===== src/rtl/branch_predictor_pkg.sv =====
// Shared types and helpers for the BTB: counter encodings, saturating arithmetic
// and PC index/tag slicing.
package branch_predictor_pkg;

  localparam int unsigned PC_MAX_W  = 64;
  localparam int unsigned CTR_MAX_W = 8;

  typedef logic [CTR_MAX_W-1:0] ctr_wide_t;
  typedef logic [PC_MAX_W-1:0]  pc_wide_t;

  typedef enum logic [1:0] {
    CTR_INC,
    CTR_DEC,
    CTR_SET_STRONG,
    CTR_SET_WEAK_T
  } ctr_op_t;

  // Counter encodings for a counter of the given width.
  function automatic ctr_wide_t ctr_strong_t(input int unsigned bits);
    return (ctr_wide_t'(1) << bits) - ctr_wide_t'(1);
  endfunction

  function automatic ctr_wide_t ctr_weak_t(input int unsigned bits);
    return ctr_wide_t'(1) << (bits - 1);
  endfunction

  function automatic ctr_wide_t ctr_weak_nt(input int unsigned bits);
    return ctr_strong_t(bits) >> 1;
  endfunction

  function automatic ctr_wide_t ctr_strong_nt();
    return '0;
  endfunction

  function automatic ctr_wide_t ctr_sat_inc(input ctr_wide_t c, input int unsigned bits);
    return (c == ctr_strong_t(bits)) ? c : c + ctr_wide_t'(1);
  endfunction

  function automatic ctr_wide_t ctr_sat_dec(input ctr_wide_t c);
    return (c == ctr_strong_nt()) ? c : c - ctr_wide_t'(1);
  endfunction

  // Word-aligned PC split: index above the byte offset, tag above the index.
  function automatic pc_wide_t pc_index(input pc_wide_t pc, input int unsigned idx_bits);
    return (pc >> 2) & ((pc_wide_t'(1) << idx_bits) - pc_wide_t'(1));
  endfunction

  function automatic pc_wide_t pc_tag(input pc_wide_t pc, input int unsigned idx_bits);
    return pc >> (idx_bits + 2);
  endfunction

endpackage


===== src/rtl/branch_predictor_sat_counter_array.sv =====
// Array of saturating direction counters: one combinational read port returning
// the taken bit, one synchronous update port.
module branch_predictor_sat_counter_array
  import branch_predictor_pkg::*;
#(
  parameter int unsigned ENTRIES  = 16,
  parameter int unsigned CTR_BITS = 2,
  parameter int unsigned IDX      = $clog2(ENTRIES)
) (
  input  logic           clk,
  input  logic           reset,
  input  logic [IDX-1:0] rd_idx,
  output logic           rd_taken,
  input  logic           wr_en,
  input  logic [IDX-1:0] wr_idx,
  input  ctr_op_t        wr_op
);

  logic [CTR_BITS-1:0] ctrs [ENTRIES];
  ctr_wide_t           cur_ctr;
  ctr_wide_t           next_ctr;

  assign rd_taken = ctrs[rd_idx][CTR_BITS-1];
  assign cur_ctr  = CTR_MAX_W'(ctrs[wr_idx]);

  always_comb begin
    next_ctr = cur_ctr;
    case (wr_op)
      CTR_INC:        next_ctr = ctr_sat_inc(cur_ctr, CTR_BITS);
      CTR_DEC:        next_ctr = ctr_sat_dec(cur_ctr);
      CTR_SET_STRONG: next_ctr = ctr_strong_t(CTR_BITS);
      CTR_SET_WEAK_T: next_ctr = ctr_weak_t(CTR_BITS);
      default:        next_ctr = cur_ctr;
    endcase
  end

  // Counters come out of reset weakly not-taken.
  always_ff @(posedge clk or negedge reset) begin
    if (!reset) begin
      for (int i = 0; i < int'(ENTRIES); i++) ctrs[i] <= CTR_BITS'(ctr_weak_nt(CTR_BITS));
    end else if (wr_en) begin
      ctrs[wr_idx] <= CTR_BITS'(next_ctr);
    end
  end

endmodule


===== src/rtl/branch_predictor.sv =====
// Direct-mapped BTB with saturating direction counters: same-cycle prediction for
// Fetch, update and mispredict detection from Memory.
module branch_predictor
  import branch_predictor_pkg::*;
#(
  parameter int unsigned XLEN     = 32,
  parameter int unsigned ENTRIES  = 16,
  parameter int unsigned CTR_BITS = 2
) (
  input  logic            clk,
  input  logic            reset,
  input  logic [XLEN-1:0] pcF,
  output logic            predtakenF,
  output logic [XLEN-1:0] predtargetF,
  input  logic            invalidate,
  input  logic            updateM,
  input  logic [XLEN-1:0] pcM,
  input  logic            takenM,
  input  logic            uncondM,
  input  logic [XLEN-1:0] targetM,
  input  logic            predtakenM,
  input  logic [XLEN-1:0] predtargetM,
  output logic            mispredictM,
  output logic [XLEN-1:0] redirectpcM,
  output logic [31:0]     mispredcount
);

  localparam int unsigned IDX   = $clog2(ENTRIES);
  localparam int unsigned TAG_W = XLEN - IDX - 2;

  logic [ENTRIES-1:0] valid;
  logic [TAG_W-1:0]   tags    [ENTRIES];
  logic [XLEN-1:0]    targets [ENTRIES];

  logic [IDX-1:0]   idx_f, idx_m;
  logic [TAG_W-1:0] tag_f, tag_m;
  logic             hit_f, hit_m, ctr_taken_f, ctr_we;
  ctr_op_t          ctr_op;

  assign idx_f = IDX'(pc_index(PC_MAX_W'(pcF), IDX));
  assign tag_f = TAG_W'(pc_tag(PC_MAX_W'(pcF), IDX));
  assign idx_m = IDX'(pc_index(PC_MAX_W'(pcM), IDX));
  assign tag_m = TAG_W'(pc_tag(PC_MAX_W'(pcM), IDX));

  assign hit_f = valid[idx_f] & (tags[idx_f] == tag_f);
  assign hit_m = valid[idx_m] & (tags[idx_m] == tag_m);

  assign predtakenF  = hit_f & ctr_taken_f;
  assign predtargetF = predtakenF ? targets[idx_f] : pcF + XLEN'(4);

  assign mispredictM = updateM & ((predtakenM != takenM) | (takenM & (predtargetM != targetM)));
  assign redirectpcM = takenM ? targetM : pcM + XLEN'(4);

  // Hits train the counter; taken misses allocate; invalidate drops the update.
  always_comb begin
    ctr_we = updateM & ~invalidate & (hit_m | takenM);
    ctr_op = CTR_INC;
    if (uncondM)      ctr_op = CTR_SET_STRONG;
    else if (!hit_m)  ctr_op = CTR_SET_WEAK_T;
    else if (!takenM) ctr_op = CTR_DEC;
  end

  branch_predictor_sat_counter_array #(
    .ENTRIES  (ENTRIES),
    .CTR_BITS (CTR_BITS),
    .IDX      (IDX)
  ) u_sat_counter_array (
    .clk      (clk),
    .reset    (reset),
    .rd_idx   (idx_f),
    .rd_taken (ctr_taken_f),
    .wr_en    (ctr_we),
    .wr_idx   (idx_m),
    .wr_op    (ctr_op)
  );

  always_ff @(posedge clk or negedge reset) begin
    if (!reset) begin
      valid <= '0;
      for (int i = 0; i < int'(ENTRIES); i++) begin
        tags[i]    <= '0;
        targets[i] <= '0;
      end
    end else if (invalidate) begin
      valid <= '0;
    end else if (updateM && takenM) begin
      if (!hit_m) begin
        valid[idx_m] <= 1'b1;
        tags[idx_m]  <= tag_m;
      end
      targets[idx_m] <= targetM;
    end
  end

  always_ff @(posedge clk or negedge reset) begin
    if (!reset) begin
      mispredcount <= '0;
    end else if (mispredictM && (mispredcount != 32'hFFFF_FFFF)) begin
      mispredcount <= mispredcount + 32'd1;
    end
  end

endmodule


===== config.mk =====
export PLATFORM = asap7
export DESIGN_NAME = branch_predictor
export DESIGN_NICKNAME = d
export VERILOG_FILES = /design/src/rtl/branch_predictor_pkg.sv /design/src/rtl/branch_predictor_sat_counter_array.sv /design/src/rtl/branch_predictor.sv
export SDC_FILE = /design/constraint.sdc
export NUM_CORES = 2
export LEC_CHECK = 0
export ABC_AREA = 1
export BUFFER_PORTS_ARGS = -buffer_cell BUFx2_ASAP7_75t_R
export CAP_MARGIN = 20
export CORE_MARGIN = 1.2
export CORE_UTILIZATION = 35
export CORNER = TC
export CTS_BUF_LIST = BUFx2_ASAP7_75t_R
export CTS_CLUSTER_SIZE = 30
export DETAILED_ROUTE_END_ITERATION = 8
export PLACE_DENSITY_LB_ADDON = 0.3
export SETUP_SLACK_MARGIN = 5.0
export SYNTH_ARGS = -nofsm -noshare
export SYNTH_HDL_FRONTEND = slang
export SYNTH_SLANG_ARGS = --single-unit

===== constraint.sdc =====
# times in ps, capacitances in fF
create_clock -name clk -period 560 [get_ports clk]
set_clock_uncertainty 10 [all_clocks]
set_input_delay 28 -clock clk [delete_from_list [all_inputs] [get_ports clk]]
set_output_delay 28 -clock clk [all_outputs]
set_load 0.5 [all_outputs]

==> reports/metrics.cfg <==
[critical_path]
cp-endpoint = predtargetF[4]
cp.required_ps = 522
reg2reg_to = u_sat_counter_array.ctrs[3]$_DFFE_PN0P_
critPathArrivalTime_ps = 570
end_kind = output port
timing.rr.start = tags[160]$_DFFE_PN0P_
crit_fanout = 7
r2r_cells = 19
r2r_setup_slack_ps = 22
crit_start = tags[20]$_DFFE_PN0P_
start_kind = flip-flop
crit_type = reg -> out

[layout]
area_delta_synth_final_pct = 13.18
n_antenna_cell = 0
layout-drive-gt1-share_pct = 21.52
nets = 9471
post-route-util_pct = 39.89

[detailed_routing]
m4_length_mm = 4.831
wl_mm = 33.24
first_iter_violations = 1727
drcViolationCount = 0
drtAntennaViolNets = 0
m3WireLength_mm = 16.02
viasPerCell = 7.948
wl_m2_mm = 10.96
firstDrtPassIters = 6
vias = 79866
wl_per_cell_um = 3.308

[sta]
finalHoldViolations = 0
slew_violations = 23
period_minus_slack_ps = 608.4
fmax_mhz = 1644
setup_tns_ps = -1472
worst_pin_slew_ps = 336.0
relSlewSlack_pct = -4.986
grt_setup_unrepaired = true
fin_ws_ps = -48.37
finalCritPeriodShare_pct = 108.6
whs_ps = 23.61
setup_violations = 33

[logic_synthesis]
synth.top_cells.by_count = NOR2x1 (1427), AO21x1 (1068), INVx1 (1025)
synthCells = 7650
synth_area_um2 = 982.1
ys.warnings.count = 1
synthTopCellsByArea = DFFASRHQNx1 (39%), NOR2x1 (13%), AO21x1 (9.5%)
ys.flop_type = DFFASRHQNx1
syn_avg_cell_area_um2 = 0.1284
ys_async_sr_fraction_pct = 100.0
synth_top_area_cell = DFFASRHQNx1
synthDistinctLibCells = 48
yosysMostFrequentCell = NOR2x1
ys_seq_elements = 1008
synth_top_area_share_pct = 38.91
yosysSeqAreaShare_pct = 38.91

[floorplanning]
io_pins = 233
dieArea_um2 = 3066
die-width_um = 55.37
fp.dieH_um = 55.37
num_rows = 195
coreArea_um2 = 2786
initial_core_util_pct = 35.25

[global_route]
grt_max_degree = 139
grt_pass1_vias = 68349
grt_pass1_wl_mm = 46.28
grt_use_total_pct = 12.53
overflow = 0

[power_and_ir_drop]
p_leak_uw = 0.7644
power_uw = 5685
power_density_nw_per_um2 = 5115
ir_drop_mv = 1.917

[placed_design]
dpl.hpwl_mm = 21.12
gp_congestion = 0.6200
io_buffers = 232

[flow_run]
maxCapViolations = 0

[clocking]
cts.sinks = 1008
cts_tree = built
numCtsBuffers = 194
clkLatencyLatePin_ps = 172
clock_path_buffers = 4
cts-root-buf = BUFx2
htree_levels = 4
cts.reportedPaths.clkPinSlew_ps = 26

[hold_path]
hold_class = in -> reg

[status]
status = finished, violations left
failed_checks = max-slew violations, negative setup slack

[cell usage in the layout (no fill, tap or decap), drive strengths merged]
| master | n |
|---|---|
| AND2 | 86 |
| AND3 | 117 |
| AND4 | 17 |
| AND5 | 6 |
| AO21 | 1068 |
| AO22 | 52 |
| AO221 | 92 |
| AO31 | 1 |
| AO32 | 5 |
| AOI21 | 361 |
| AOI22 | 73 |
| AOI221 | 10 |
| BUF | 1385 |
| DFFASRHQN | 1008 |
| INV | 1074 |
| MAJ | 2 |
| NAND2 | 568 |
| NAND3 | 59 |
| NOR2 | 1431 |
| NOR3 | 34 |
| OA21 | 187 |
| OA211 | 127 |
| OA22 | 14 |
| OAI21 | 482 |
| OAI22 | 19 |
| OR2 | 2 |
| OR3 | 52 |
| OR4 | 6 |
| OR5 | 2 |
| TIEHI | 1008 |
| XNOR2 | 34 |
| XOR2 | 79 |
[registers in the layout, indices dropped and copies added, names as in the netlist]
register                  cells
valid                        16
tags                        416
u_sat_counter_array.ctrs     32
mispredcount                 32
targets                     512
[through the flow]
stage | instance area, um2 | setup slack (ps) | instances
2_1_floorplan | 1026 | 99.97 | 8657
3_3_place_gp | 1041 | 1.596 | 9144
3_5_place_dp | 1041 | -1.721 | 9145
4_1_cts | 1105 | -69.55 | 10002
5_1_grt | 1112 | -86.11 | 10048
6_report | 1112 | -48.37 | 10048
[worst min-delay path by stage]
stage / from / end / slack, ps / depth (start not counted)
after CTS: targetM[12] / targets[364]$_DFFE_PN0P_ / 0.09 / 8
final: pcM[30] / tags[24]$_DFFE_PN0P_ / 24 / 8
after global placement: reset / tags[362]$_DFFE_PN0P_ / 29 / 1
after global routing: pcM[18] / tags[12]$_DFFE_PN0P_ / 0.3 / 8
after floorplan: reset / u_sat_counter_array.ctrs[0]$_DFFE_PN1P_ / -9 / 0
after detailed placement: reset / tags[362]$_DFFE_PN0P_ / 29 / 1
[per-layer routing]
| metal | share of wire (%) | up-vias | global-route usage [%] |
|---|---|---|---|
| M1 | - | 27102 | - |
| M2 | 33 | 45351 | 28.09 |
| M3 | 48 | 6607 | 25.56 |
| M4 | 15 | 792 | 4.356 |
| M5 | 4.3 | 10 | 3.258 |
| M6 | 0.024 | 4 | 0.01193 |
| M7 | 0.021 | - | 0.01429 |
[worst max-delay path, stage by stage, from the launching register on]
cell and delay, ps:
DFFASRHQNx1 77, INVx1 18, AOI22x1 18, AOI21x1 21, OAI21x1 47, NAND2x1 25, NOR2x1 18, AOI21x1 15
INVx1 16, NOR2x1 12, NAND2x1 21, NOR3x2 28, NAND2x2 28, BUFx6f 26, OAI21x1 13, BUFx3 21
[logic make-up (layout without fill, tap and decap cells)]
| logic type | after synthesis | count (layout) | share of synthesized area (%) |
|---|---|---|---|
| AOI/OAI and AO/OA | 2491 | 2491 | 26.90 |
| DFF | 1008 | 1008 | 38.91 |
| other | 1 | 1008 | 0.004454 |
| buffers and inverters | 1655 | 2459 | 10.19 |
| adders and majority gates | 2 | 2 | 0.02672 |
| and+or+nand+nor | 2380 | 2380 | 22.12 |
| xor gates and xnor gates | 113 | 113 | 1.847 |
[report_power, final]
part	internal [uW]	leakage, uW	switching [uW]
clock network	515	0.0214	856
registers	2200	0.175	265
logic	823	0.568	1030
total	3540	0.764	2150
[area by class of cell]
cell class,count,area [um2]
Sequential cell,1008,382.1
Clock buffer,284,20.70
Timing Repair Buffer,1101,97.89
Tie cell,1008,44.09
Inverter,1037,46.23
Tap cell,587,17.12
Clock inverter,37,2.216
Fill cell,13898,1675
Multi-Input combinational cell,4986,501.2
[timing repair]
item | in CTS | in global routing
endpoints found under the hold margin | 1969 | 51
setup buffers | 21 | 25
pin swaps | 21 | 9
resized for setup | 45 | 43
endpoints found under the setup margin | 33 | 35
hold buffers | 514 | 14
gates cloned | 1 | 3
(Power assumes the default switching activity.)
